File: config.mk
export PLATFORM = ihp-sg13g2
export DESIGN_NAME = cursor_ctrl
export DESIGN_NICKNAME = d
export VERILOG_FILES = /design/src/rtl/cursor_ctrl.sv
export SDC_FILE = /design/constraint.sdc
export NUM_CORES = 1
export LEC_CHECK = 0
export BUFFER_PORTS_ARGS = -buffer_cell sg13g2_buf_4
export CAP_MARGIN = 20
export CELL_PAD_IN_SITES_DETAIL_PLACEMENT = 1
export CELL_PAD_IN_SITES_GLOBAL_PLACEMENT = 1
export CORE_MARGIN = 30
export CORE_UTILIZATION = 39
export CTS_CLUSTER_DIAMETER = 80
export DETAILED_ROUTE_END_ITERATION = 16
export GPL_TIMING_DRIVEN = 0
export HOLD_SLACK_MARGIN = 0.02
export PLACE_DENSITY_LB_ADDON = 0.05
export RECOVER_POWER = 25
export SYNTH_ARGS = -nofsm -noshare
export SYNTH_HDL_FRONTEND = slang
export SYNTH_SLANG_ARGS = --single-unit
File: constraint.sdc
create_clock -name clk -period 1.9 [get_ports clk]
set_input_delay 0.19 -clock clk [delete_from_list [all_inputs] [get_ports clk]]
set_output_delay 0.19 -clock clk [all_outputs]
set_load 0.005 [all_outputs]
File: src/rtl/cursor_ctrl.sv
// Purpose: four-button cursor controller (sync, debounce, auto-repeat, bounded px/py, frame-latched sx/sy).
// Latency: 2 sync + DEBOUNCE_CYC debounce cycles to the first step, 1 cycle step->px/py, sx/sy on frame_start.
// Backpressure: none; buttons are free-running levels and frame_start is a strobe.
// Build option: define CURSOR_WRAP_EN for wrap-around at the edges instead of saturation.
module cursor_ctrl #(
    parameter int COORD_W      = 12,
    parameter int H_MAX        = 639,
    parameter int V_MAX        = 479,
    parameter int DEBOUNCE_CYC = 500000,
    parameter int REPEAT_DELAY = 25000000,
    parameter int REPEAT_RATE  = 5000000
) (
    input  logic               clk,
    input  logic               rst,
    input  logic               btn_up,
    input  logic               btn_down,
    input  logic               btn_left,
    input  logic               btn_right,
    input  logic               frame_start,
    output logic [COORD_W-1:0] sx,
    output logic [COORD_W-1:0] sy,
    output logic               moving
);

    localparam int DB_W   = $clog2(DEBOUNCE_CYC + 1);
    localparam int RP_MAX = (REPEAT_DELAY > REPEAT_RATE) ? REPEAT_DELAY : REPEAT_RATE;
    localparam int RP_W   = $clog2(RP_MAX + 1);

    localparam logic [DB_W-1:0]    DB_LAST = DB_W'(DEBOUNCE_CYC - 1);
    localparam logic [RP_W-1:0]    RD_LAST = RP_W'(REPEAT_DELAY - 1);
    localparam logic [RP_W-1:0]    RR_LAST = RP_W'(REPEAT_RATE - 1);
    localparam logic [COORD_W-1:0] H_TOP   = COORD_W'(H_MAX);
    localparam logic [COORD_W-1:0] V_TOP   = COORD_W'(V_MAX);
    localparam logic [COORD_W-1:0] H_MID   = COORD_W'(H_MAX / 2);
    localparam logic [COORD_W-1:0] V_MID   = COORD_W'(V_MAX / 2);
    localparam logic [COORD_W-1:0] ONE     = COORD_W'(1);

    typedef enum logic [1:0] {
        ST_IDLE,
        ST_DELAY,
        ST_REPEAT
    } state_t;

    // Bit order everywhere: 0 = up, 1 = down, 2 = left, 3 = right.
    logic [3:0]         w_btn;
    logic [3:0]         r_sync1;
    logic [3:0]         r_sync2;
    logic [3:0]         r_db;
    logic [DB_W-1:0]    r_dcnt [4];
    state_t             r_state [4];
    state_t             w_state_nxt [4];
    logic [RP_W-1:0]    r_rcnt [4];
    logic [RP_W-1:0]    w_rcnt_nxt [4];
    logic [3:0]         w_step;
    logic               w_up;
    logic               w_down;
    logic               w_left;
    logic               w_right;
    logic [COORD_W-1:0] r_px;
    logic [COORD_W-1:0] r_py;
    logic [COORD_W-1:0] w_px_nxt;
    logic [COORD_W-1:0] w_py_nxt;
    logic [COORD_W-1:0] r_sx;
    logic [COORD_W-1:0] r_sy;
    logic               r_moving;

    assign w_btn  = {btn_right, btn_left, btn_down, btn_up};
    assign sx     = r_sx;
    assign sy     = r_sy;
    assign moving = r_moving;

    // Synchronize raw buttons, then accept a level change only after DEBOUNCE_CYC stable cycles.
    always_ff @(posedge clk) begin
        if (rst) begin
            r_sync1 <= '0;
            r_sync2 <= '0;
            r_db    <= '0;
            for (int i = 0; i < 4; i++) r_dcnt[i] <= '0;
        end else begin
            r_sync1 <= w_btn;
            r_sync2 <= r_sync1;
            for (int i = 0; i < 4; i++) begin
                if (r_sync2[i] == r_db[i]) begin
                    r_dcnt[i] <= '0;
                end else if (r_dcnt[i] == DB_LAST) begin
                    r_db[i]   <= ~r_db[i];
                    r_dcnt[i] <= '0;
                end else begin
                    r_dcnt[i] <= r_dcnt[i] + 1'b1;
                end
            end
        end
    end

    // Auto-repeat state and interval counter per button.
    always_ff @(posedge clk) begin
        if (rst) begin
            for (int i = 0; i < 4; i++) begin
                r_state[i] <= ST_IDLE;
                r_rcnt[i]  <= '0;
            end
        end else begin
            for (int i = 0; i < 4; i++) begin
                r_state[i] <= w_state_nxt[i];
                r_rcnt[i]  <= w_rcnt_nxt[i];
            end
        end
    end

    // Next state and step strobe: step on press, on leaving DELAY, and every REPEAT_RATE in REPEAT.
    always_comb begin
        for (int i = 0; i < 4; i++) begin
            w_state_nxt[i] = r_state[i];
            w_rcnt_nxt[i]  = r_rcnt[i];
            w_step[i]      = 1'b0;
            if (!r_db[i]) begin
                w_state_nxt[i] = ST_IDLE;
                w_rcnt_nxt[i]  = '0;
            end else begin
                case (r_state[i])
                    ST_IDLE: begin
                        w_state_nxt[i] = ST_DELAY;
                        w_rcnt_nxt[i]  = '0;
                        w_step[i]      = 1'b1;
                    end
                    ST_DELAY: begin
                        if (r_rcnt[i] == RD_LAST) begin
                            w_state_nxt[i] = ST_REPEAT;
                            w_rcnt_nxt[i]  = '0;
                            w_step[i]      = 1'b1;
                        end else begin
                            w_rcnt_nxt[i] = r_rcnt[i] + 1'b1;
                        end
                    end
                    ST_REPEAT: begin
                        if (r_rcnt[i] == RR_LAST) begin
                            w_rcnt_nxt[i] = '0;
                            w_step[i]     = 1'b1;
                        end else begin
                            w_rcnt_nxt[i] = r_rcnt[i] + 1'b1;
                        end
                    end
                    default: begin
                        w_state_nxt[i] = ST_IDLE;
                        w_rcnt_nxt[i]  = '0;
                    end
                endcase
            end
        end
    end

    // Opposing steps in the same cycle cancel.
    assign w_up    = w_step[0] & ~w_step[1];
    assign w_down  = w_step[1] & ~w_step[0];
    assign w_left  = w_step[2] & ~w_step[3];
    assign w_right = w_step[3] & ~w_step[2];

    // Next position: edge is tested before moving so the coordinate never leaves 0..MAX.
    always_comb begin
        w_px_nxt = r_px;
        w_py_nxt = r_py;
        if (w_left) begin
            if (r_px == '0) begin
`ifdef CURSOR_WRAP_EN
                w_px_nxt = H_TOP;
`else
                w_px_nxt = '0;
`endif
            end else begin
                w_px_nxt = r_px - ONE;
            end
        end else if (w_right) begin
            if (r_px >= H_TOP) begin
`ifdef CURSOR_WRAP_EN
                w_px_nxt = '0;
`else
                w_px_nxt = H_TOP;
`endif
            end else begin
                w_px_nxt = r_px + ONE;
            end
        end
        if (w_up) begin
            if (r_py == '0) begin
`ifdef CURSOR_WRAP_EN
                w_py_nxt = V_TOP;
`else
                w_py_nxt = '0;
`endif
            end else begin
                w_py_nxt = r_py - ONE;
            end
        end else if (w_down) begin
            if (r_py >= V_TOP) begin
`ifdef CURSOR_WRAP_EN
                w_py_nxt = '0;
`else
                w_py_nxt = V_TOP;
`endif
            end else begin
                w_py_nxt = r_py + ONE;
            end
        end
    end

    // Position registers; sx/sy only follow px/py at frame start so a frame never tears.
    always_ff @(posedge clk) begin
        if (rst) begin
            r_px     <= H_MID;
            r_py     <= V_MID;
            r_sx     <= H_MID;
            r_sy     <= V_MID;
            r_moving <= 1'b0;
        end else begin
            r_px     <= w_px_nxt;
            r_py     <= w_py_nxt;
            r_moving <= |r_db;
            if (frame_start) begin
                r_sx <= r_px;
                r_sy <= r_py;
            end
        end
    end

endmodule

==> summary.md, run 1 <==
| Metric | Value |
|---|---|
| Worst hold path type | `input port to flop` |
| Worst path bufs/invs | `5` |
| Chip height | `303 µm` |
| Yosys reg bits | `245` |
| Final ANT Viol Nets | `0` |
| Crit path required time | `2080 ps` |
| Final min period | `1850 ps` |
| Pwr Total | `11.5 mW` |
| Fin cells | `1,803` |
| Max-fanout violation count | `0` |
| Remaining DRCs | `0` |
| CP max stage delay | `230 ps` |
| Synthesized cell area | `0.0231 mm²` |
| Reg2reg path depth | `13` |
| Gate Count Post-Synth | `1,392` |
| Initial DRC Count | `362` |
| Setup Skew | `10.1 ps` |
| Worst Setup Start Kind | `flop` |
| Vias per inst | `5.39` |
| Placed cells | `1,701` |
| DR top layer | `Metal4` |
| Warnings from Yosys | `1` |
| Clk sinks | `245` |
| Final WL | `41,400 µm` |
| RSZ-0062 raised after global routing | `yes` |
| N_taps | `0` |
| Final core utilization | `47.7%` |
| Top post-synthesis cells by area | `dfrbpq_1 (52%), nor2_1 (6.8%), xnor2_1 (5.5%)` |
| R2R Path Start | `r_rcnt[2][2]` |
| Global placement routability congestion | `0.488` |
| Port buffer count | `30` |
| Largest family of logic cells by synthesized area | `simple AND/OR/NAND/NOR gates` |
| Vias in the first global route | `10.5k` |
| IO Pins | `32` |
| Core ar. | `0.0588 mm²` |
| R2R Path End | `r_px[3]` |
| Clock H-tree levels | `3` |
| First-pass GRT wire length | `65,900 µm` |
| Synth top cells by count | `dfrbpq_1 (245), nor2_1 (217), nand2_1 (118), xnor2_1 (88), xor2_1 (88)` |
| Top_reg_cell synth | `dfrbpq_1` |
| Die area | `0.0919 mm²` |
| Pre-Repair DR Iteration Count | `6` |
| Critical path type | `flop to flop` |
| DR WL/cell | `23.0 µm` |
| Status | `complete, no violations` |
| Share of cells above drive strength 1 | `8.21%` |
| Measured slew at the worst slew-check pin | `412 ps` |
| Max Cap Viol | `0` |
| Antenna violations before repair | `0` |
| Compound-gate portion of the synthesized area | `5.34%` |
| Crit-path max FO | `8` |
| Final setup fails | `0` |
| Min-delay src | `rst` |
| Upper clock frequency limit | `539 MHz` |
| Lkg Pwr | `1890 nW` |
| DP HPWL | `30,200 µm` |
| Mean post-synth cell area | `16.6 µm²` |
| Setup TNS | `0 ps` |
| Post-synthesis mux area share | `0.315%` |
| Crit path DAT | `2030 ps` |
| Depth of the worst hold-timing path | `4` |
| Fin Hold WS | `208 ps` |
| Peak supply drop | `11,900 µV` |
| Synth unique cells | `35` |
| Xor-xnor portion of the synthesized cell area | `11.1%` |
| Simple-gate share of the synthesized area | `26.6%` |
| Metal2 wire length | `24,400 µm` |
| Cell family with most CP delay | `compound AO/OA/AOI/OAI gates` |
| Cell row count | `64` |
| Root Driver | `buf_8` |
| Grt ovf | `0` |
| Seq/Total Area, Yosys | `52.1%` |
| Most common cell in the synthesized netlist | `dfrbpq_1` |
| Cells along the critical path | `and4_2 -> and2_1 -> buf_8 -> nand4_1 -> buf_2 -> a21o_2 -> a221oi_1 -> buf_2 -> buf_8 -> buf_16 -> nor2_1 -> o21ai_1 -> a21o_1` |
| Initial Utilization | `39.2%` |
| Area delta synth->final | `21.7%` |
| PwrDens | `411 mW/mm²` |
| Final period utilization | `97.6%` |
| Cell taking the most area after synthesis | `dfrbpq_1` |
| Final Hold Viols | `0` |
| NumNets Final | `1,806` |
| Worst-path clk slew | `30 ps` |
| Top-area cell type share of the netlist area | `52.1%` |
| Critical-path top delay cell | `a221oi_1` |
| Worst reg-to-reg setup slack | `50 ps` |
| Largest net degree at the start of global routing | `9` |
| CTS tree | `built` |
| Max_slew headroom | `83.6%` |
| Metal3 WL | `16,600 µm` |
| GRT Total Usage | `5.78%` |
| Skew-Pair Late Insertion Delay | `300 ps` |
| Fillers | `3,963` |
| Num CTS Buffers | `41` |
| Antenna Cells | `0` |
| Slew Limit Fails | `0` |
| Clock Tree Buf Depth | `3` |
| Hold worst-path end | `r_state[0][0]` |
| WL Metal4 | `349 µm` |
| Via count | `9,715` |
| Die W | `303 µm` |
| CP endpoint kind | `flop` |
## how the worst max path moves through the flow
stage	slack (ps)	depth (start not counted)	end	startpoint
after floorplan	230	10	r_py[5]	r_rcnt[0][1]
after global placement	-240	10	r_py[5]	r_rcnt[1][0]
after detailed placement	-330	13	r_px[3]	r_rcnt[2][0]
after CTS	6	10	r_rcnt[0][24]	r_rcnt[0][1]
after global routing	-40	13	r_px[3]	r_rcnt[2][2]
final	50	13	r_px[3]	r_rcnt[2][2]
## stage by stage
step / instance area (µm²) / worst slack (ps)
2_1_floorplan: 24800 / 226
3_3_place_gp: 25300 / -239
3_5_place_dp: 25500 / -334
4_1_cts: 27600 / 5.66
5_1_grt: 28100 / -42.5
6_report: 28100 / 46.1
## kinds of logic (layout without fill, tap and decap cells)
| kind of cell | after synthesis | count (layout) |
|---|---|---|
| and+or+nand+nor | 695 | 695 |
| muxes | 4 | 4 |
| AOI/OAI and AO/OA | 122 | 122 |
| xor gates and xnor gates | 176 | 176 |
| other | 1 | 245 |
| buffers and inverters | 149 | 316 |
| DFF | 245 | 245 |
## final cells by class
type	count	area, µm²	share of cell area (%)
tie cells	245	1780	6.34
repair buffers	133	1280	4.55
plain buffers	86	704	2.51
clock buffers	42	1690	6.02
clock inverters	5	32.7	0.116
multi-input cells	997	10300	36.6
flip-flops and latches	245	12000	42.9
inverters	50	272	0.970
## per-layer routing
| metal | global-route usage (%) | vias up |
|---|---|---|
| Metal5 | 0 | - |
| Metal3 | 8.79 | 63 |
| Metal4 | 0.0414 | 0 |
| Metal2 | 14.9 | 4270 |
| Metal1 | - | 5382 |
## power breakdown
group	switching [mW]	total, mW	internal, mW
clock	1.54	4.39	2.84
sequential	0.00915	6.96	6.95
combinational	0.130	0.186	0.0560
## tightest hold or removal path: stages
cell      delay [ps]
buf_1            100
nor2_1            90
nand2b_1          50
a21oi_1           30
## cell usage in the layout (no fill, tap or decap), types with 19 or more instances in the layout
cell type | netlist | layout
buf_16 | 0 | 33
inv_1 | 50 | 52
xnor2_1 | 88 | 88
nor4_2 | 4 | 19
tiehi | 1 | 245
and4_1 | 23 | 19
buf_2 | 15 | 23
a21oi_1 | 43 | 42
nor2b_1 | 24 | 24
nor4_1 | 39 | 24
dfrbpq_1 | 245 | 228
nand4_1 | 32 | 32
and2_1 | 37 | 37
nand2b_1 | 56 | 54
o21ai_1 | 48 | 48
xor2_1 | 88 | 88
nor2_1 | 217 | 216
nor3_1 | 27 | 19
nand3_1 | 73 | 73
nand2_1 | 118 | 113
buf_1 | 81 | 158
## state kept, by name, summed over array words and instances (netlist names)
name     flops
moving       1
r_db         4
r_dcnt      76
r_px        12
r_py        12
r_rcnt     100
r_state      8
r_sync1      4
r_sync2      4
sx          12
sy          12
## timing repair
item / 4_1_cts / 5_1_grt
hold endpoints to repair: 1 / 3
setup buffers: 16 / 48
hold buffers: 1 / 3
resized for setup: 30 / 52
pin swaps: 15 / 45
endpoints found under the setup margin: 46 / 71
Note: power is estimated with default switching activity, not from simulation.
==> run 2, diff against run 1 <==
- CORE_UTILIZATION: 39 -> 40
- PLACE_DENSITY_LB_ADDON: 0.05 -> 0.1
==> summary.md, run 2 (synthesis results as in run 1) <==
| Metric | Value |
|---|---|
| Status | `complete, but fails checks (was complete, no violations)` |
| Failing checks | `negative setup slack` |
| IO Pins | `32 (unchanged)` |
| Clock Tree Buf Depth | `3 (unchanged)` |
| Remaining DRCs | `0 (unchanged)` |
| Switching Fraction | `14.5% (was 14.6%)` |
| PwrDens | `411 mW/mm² (about the same)` |
| Antenna violations before repair | `0 (unchanged)` |
| N_taps | `0 (unchanged)` |
| Reg2reg path depth | `14 (was 13)` |
| Fin cells | `1,806 (was 1,803)` |
| Crit-path max FO | `5 (was 8)` |
| Final period utilization | `102% (was 97.6%)` |
| Die area | `0.0901 mm² (was 0.0919 mm²)` |
| Max reg flops | `100 (unchanged)` |
| Setup Skew | `10.9 ps (was 10.1 ps)` |
| Root Driver | `buf_8 (unchanged)` |
| Final setup fails | `3 (was 0)` |
| Vias per inst | `5.39 (about the same)` |
| Max-fanout violation count | `0 (unchanged)` |
| Setup TNS | `-76.8 ps (was 0 ps)` |
| Commonest cells after routing, fill and taps aside | `tiehi (245), dfrbpq_1 (234), nor2_1 (215) (was tiehi (245), dfrbpq_1 (228), nor2_1 (216))` |
| Critical path type | `flop to flop (unchanged)` |
| Metal4 usage | `0% (was 0.0414%)` |
| Crit path required time | `2070 ps (was 2080 ps)` |
| Measured slew at the worst slew-check pin | `439 ps (was 412 ps)` |
| GRT Total Usage | `5.82% (was 5.78%)` |
| Most flops, register | `r_rcnt (unchanged)` |
| Pre-Repair DR Iteration Count | `4 (was 6)` |
| Core ar. | `0.0570 mm² (was 0.0588 mm²)` |
| R2R Path Start | `r_rcnt[2][3] (was r_rcnt[2][2])` |
| Lkg Pwr | `1780 nW (was 1890 nW)` |
| Max_slew headroom | `82.5% (was 83.6%)` |
| Design Area, Final | `0.0281 mm² (about the same)` |
| Smallest setup slack after layout | `-35.7 ps (was 46.1 ps)` |
| Worst Setup Start Kind | `flop (unchanged)` |
| CTS tree | `built (unchanged)` |
| Net Switching | `1.68 mW (about the same)` |
| NumNets Final | `1,811 (was 1,806)` |
| Share of cells above drive strength 1 | `8.03% (was 8.21%)` |
| DR WL/cell | `22.2 µm (was 23.0 µm)` |
| Crit. Startpoint | `r_rcnt[2][3] (was r_rcnt[2][2])` |
| Clock H-tree levels | `3 (unchanged)` |
| Sequential share of power | `60.2% (was 60.3%)` |
| Slew Limit Fails | `0 (unchanged)` |
| Placement Cell Area | `0.0255 mm² (unchanged)` |
| Clk sinks | `245 (unchanged)` |
| Metal3 GRT Util | `9.18% (was 8.79%)` |
| Crit path DAT | `2100 ps (was 2030 ps)` |
| Worst hold path type | `input port to flop (unchanged)` |
| Upper clock frequency limit | `517 MHz (was 539 MHz)` |
| Clk network pwr share | `38.2% (was 38.0%)` |
| Final WL | `40,100 µm (was 41,400 µm)` |
| Worst reg-to-reg setup slack | `-40 ps (was 50 ps)` |
| CP endpoint kind | `flop (unchanged)` |
| Comb power frac | `1.6% (about the same)` |
| Chip height | `300 µm (was 303 µm)` |
| Final Hold Viols | `0 (unchanged)` |
| Largest registers | `r_rcnt: 100 flops, r_dcnt: 76 flops (unchanged)` |
| Gr busiest metal | `Metal2 (unchanged)` |
| Max Cap Viol | `0 (unchanged)` |
| Via count | `9,742 (was 9,715)` |
| Final ANT Viol Nets | `0 (unchanged)` |
| Metal2 Use GR | `14.7% (was 14.9%)` |
| Final core utilization | `49.3% (was 47.7%)` |
| Worst-path clk slew | `30 ps (about the same)` |
| RSZ-0062 raised after global routing | `yes (unchanged)` |
| Die W | `300 µm (was 303 µm)` |
| Skew-Pair Late Insertion Delay | `300 ps (about the same)` |
| Vias in the first global route | `10.4k (was 10.5k)` |
| Initial Utilization | `40.4% (was 39.2%)` |
| Depth of the worst hold-timing path | `4 (unchanged)` |
| Peak supply drop | `6430 µV (was 11,900 µV)` |
| Antenna Cells | `0 (unchanged)` |
| Initial DRC Count | `322 (was 362)` |
| Min-delay src | `frame_start (was rst)` |
| Largest net degree at the start of global routing | `9 (unchanged)` |
| Final min period | `1940 ps (was 1850 ps)` |
| First-pass GRT wire length | `64,700 µm (was 65,900 µm)` |
| Port buffer count | `30 (unchanged)` |
| Commonest non-fill, non-tap cell in the layout | `tiehi (unchanged)` |
| Area delta synth->final | `21.9% (was 21.7%)` |
| Num CTS Buffers | `41 (unchanged)` |
| Cell row count | `63 (was 64)` |
| Global placement routability congestion | `0.471 (was 0.488)` |
| Grt ovf | `0 (unchanged)` |
| Placed cells | `1,701 (unchanged)` |
| Pint | `9.88 mW (was 9.84 mW)` |
| DP HPWL | `29,800 µm (was 30,200 µm)` |
[run 2: power groups by stage]
stage	Clock (mW)	Combinational (mW)	Sequential (mW)
floorplan	0	0.113	7.01
global placement	0	0.167	7.01
detailed placement	0	0.179	7.01
CTS	4.51	0.181	6.95
global route	4.67	0.218	6.95
finish	4.42	0.185	6.96
[run 2: worst paths after layout]
check                             endpoint
worst max-delay path               r_px[5]
worst min-delay path                 sx[6]
worst max register to register     r_px[5]
worst min register to register  r_sync2[1]
[run 2: critical path: stages, from the launching register on]
cell and delay (ps):
dfrbpq_1 190, and4_2 210, and2_1 110, buf_8 80
nand4_1 170, buf_1 130, a21o_1 120, buf_1 70
a221oi_1 160, buf_2 150, buf_8 80, buf_1 90
nor3_1 50, o21ai_1 90, a21o_1 90
[run 2: routing by layer]
layer / routed length [µm] / share of wire, %
Metal4: 525 / 1.3
Metal5: 0 / 0
Metal3: 16900 / 42
Metal2: 22600 / 56
[run 2: through the flow]
step / hold WS (ps) / power, mW / setup WS, ps
final: 181 / 11.6 / -35.7
after global routing: 165 / 11.8 / -127
after CTS: 20.1 / 11.7 / -0.958
after detailed placement: 250 / 7.19 / -272
after global placement: 253 / 7.18 / -188
after floorplan: 246 / 7.12 / 226
[run 2: repair_timing]
item / in CTS / in global routing
pin swaps: 9 / 35
setup buffers: 23 / 46
endpoints found under the setup margin: 49 / 81
endpoints found under the hold margin: 1 / 3
gates resized for setup: 24 / 55
hold buffers: 1 / 3
[run 2: cell type report]
class	instances	area, µm²
sequential	245	12000
buffer	88	722
fill	3834	28900
multi-input combinational	997	10200
inverter	50	272
timing repair buffer	136	1360
clock buffer	43	1710
tie	245	1780
clock inverter	2	16.3
==> run 3, diff against run 2 <==
- CTS_BUF_LIST: default -> sg13g2_buf_16
==> summary.md, run 3 (synthesis results as in run 1) <==
| Metric | Value |
|---|---|
| RSZ-0062 raised after global routing | `yes (unchanged)` |
| Crit path DAT | `2020 ps (was 2100 ps)` |
| Cell row count | `63 (unchanged)` |
| Smallest setup slack after layout | `-12.2 ps (was -35.7 ps)` |
| Chip height | `300 µm (unchanged)` |
| Crit-path max FO | `5 (unchanged)` |
| Max_slew headroom | `83.5% (was 82.5%)` |
| DR WL/cell | `22.3 µm (was 22.2 µm)` |
| Skew-Pair Late Insertion Delay | `260 ps (was 300 ps)` |
| Setup Skew | `6.35 ps (was 10.9 ps)` |
| Num CTS Buffers | `41 (unchanged)` |
| Final WL | `40,100 µm (about the same)` |
| Vias per inst | `5.39 (about the same)` |
| IO Pins | `32 (unchanged)` |
| Clk sinks | `245 (unchanged)` |
| Worst Setup Start Kind | `flop (unchanged)` |
| Worst-path clk slew | `20 ps (was 30 ps)` |
| Hold-fix buffers, CTS | `0 (was 1)` |
| Final min period | `1910 ps (was 1940 ps)` |
| Reg2reg path depth | `13 (was 14)` |
| Final period utilization | `101% (was 102%)` |
| Setup WS pre-CTS | `-272 ps (unchanged)` |
| Core ar. | `0.0570 mm² (unchanged)` |
| Status | `complete, but fails checks (unchanged)` |
| Setup TNS | `-12.8 ps (was -76.8 ps)` |
| Final Hold Viols | `0 (unchanged)` |
| Pre-Repair DR Iteration Count | `4 (unchanged)` |
| Clock H-tree levels | `3 (unchanged)` |
| Most flops, register | `r_rcnt (unchanged)` |
| Max reg flops | `100 (unchanged)` |
| Initial Utilization | `40.4% (unchanged)` |
| Commonest non-fill, non-tap cell in the layout | `tiehi (unchanged)` |
| Remaining DRCs | `0 (unchanged)` |
| Max-fanout violation count | `0 (unchanged)` |
| Max Cap Viol | `0 (unchanged)` |
| Largest net degree at the start of global routing | `9 (unchanged)` |
| Lkg Pwr | `1770 nW (was 1780 nW)` |
| NumNets Final | `1,808 (was 1,811)` |
| N_taps | `0 (unchanged)` |
| Antenna violations before repair | `0 (unchanged)` |
| CP endpoint kind | `flop (unchanged)` |
| Slew Limit Fails | `0 (unchanged)` |
| CTS tree | `built (unchanged)` |
| Final ANT Viol Nets | `0 (unchanged)` |
| Clock Tree Buf Depth | `3 (unchanged)` |
| Root Driver | `buf_16 (was buf_8)` |
| Vias in the first global route | `10.4k (about the same)` |
| Via count | `9,722 (was 9,742)` |
| Peak supply drop | `13,600 µV (was 6430 µV)` |
| First-pass GRT wire length | `64,700 µm (about the same)` |
| Largest registers | `r_rcnt: 100 flops, r_dcnt: 76 flops (unchanged)` |
| Measured slew at the worst slew-check pin | `413 ps (was 439 ps)` |
| DP HPWL | `29,800 µm (unchanged)` |
| Die W | `300 µm (unchanged)` |
| Upper clock frequency limit | `523 MHz (was 517 MHz)` |
| Port buffer count | `30 (unchanged)` |
| Depth of the worst hold-timing path | `2 (was 4)` |
| Failing checks | `negative setup slack (unchanged)` |
| Antenna Cells | `0 (unchanged)` |
| Die area | `0.0901 mm² (unchanged)` |
| Fillers | `3,834 (unchanged)` |
| Worst hold path type | `input port to flop (unchanged)` |
| Share of cells above drive strength 1 | `8.21% (was 8.03%)` |
| Initial DRC Count | `295 (was 322)` |
| Grt ovf | `0 (unchanged)` |
| GRT Total Usage | `5.83% (was 5.82%)` |
| Global placement routability congestion | `0.471 (unchanged)` |
| Area delta synth->final | `22.6% (was 21.9%)` |
| Commonest cells after routing, fill and taps aside | `tiehi (245), dfrbpq_1 (235), nor2_1 (216) (was tiehi (245), dfrbpq_1 (234), nor2_1 (215))` |
| PwrDens | `421 mW/mm² (was 411 mW/mm²)` |
| Crit path required time | `2010 ps (was 2070 ps)` |
| Final setup fails | `2 (was 3)` |
| Critical path type | `flop to flop (unchanged)` |
[run 3: cell count changes in the layout (fill, tap and decap cells not counted), moves of 2 or more]
| cell | delta |
|---|---|
| buf_8 | -9 |
| dlygate4sd3_1 | -4 |
| buf_1 | -4 |
| inv_4 | +2 |
| buf_4 | +3 |
| buf_16 | +9 |
[run 3: metal layers]
metal	routed length (µm)	share of wire [%]	vias to the layer above	global-route usage, %
Metal1	-	-	5378	-
Metal2	22700	57	4243	14.7
Metal3	17000	42	101	9.20
Metal4	490	1.2	0	0
Metal5	0	0	-	0
[run 3: what timing repair did]
action | in CTS | in global routing
setup endpoints to repair | 49 | 81
pin swaps | 9 | 43
resized for setup | 22 | 59
setup buffers | 23 | 48
[run 3: area by class of cell]
| type | instances | area, µm² | area share, % |
|---|---|---|---|
| repair buffers | 134 | 1370 | 4.84 |
| multi-input cells | 997 | 10200 | 36.1 |
| flip-flops and latches | 245 | 12000 | 42.5 |
| inverters | 50 | 272 | 0.963 |
| plain buffers | 87 | 715 | 2.53 |
| tie cells | 245 | 1780 | 6.29 |
| clock inverters | 4 | 38.1 | 0.135 |
| clock buffers | 41 | 1860 | 6.58 |
[run 3: critical path, cell delays in order, from the launching register on]
cell and delay, ps:
dfrbpq_1 190, and4_2 210, and2_1 110, buf_8 80, nand4_1 160, buf_1 120, a21o_1 130, buf_2 100
a21oi_2 100, buf_8 100, xnor2_1 120, buf_2 120, o21ai_1 70, a221oi_1 150
[run 3: per-stage QoR]
step | cells | utilization (%) | power, mW | hold WS (ps) | area (µm²)
after global placement | 1666 | 44.3 | 7.18 | 253 | 25300
final | 1803 | 49.5 | 11.9 | 89.9 | 28300
after floorplan | 1636 | - | 7.12 | 246 | 24800
after detailed placement | 1701 | 44.7 | 7.19 | 250 | 25500
after global routing | 1803 | 49.5 | 12.2 | 40.2 | 28300
after CTS | 1769 | 48.6 | 12.0 | 49.1 | 27700
[run 3: power breakdown]
group | internal [mW] | total (mW) | switching [mW]
Clock | 3.16 | 4.77 | 1.61
Sequential | 6.95 | 6.96 | 0.00863
Combinational | 0.0540 | 0.180 | 0.126
[run 3: final timing paths]
path	slack, ps	end	startpoint
worst max-delay path	-10	r_px[9]	r_rcnt[2][3]
worst min-delay path	90	r_sync1[1]	btn_down
worst min register to register	260	r_sync2[1]	r_sync1[1]
worst max register to register	-10	r_px[9]	r_rcnt[2][3]
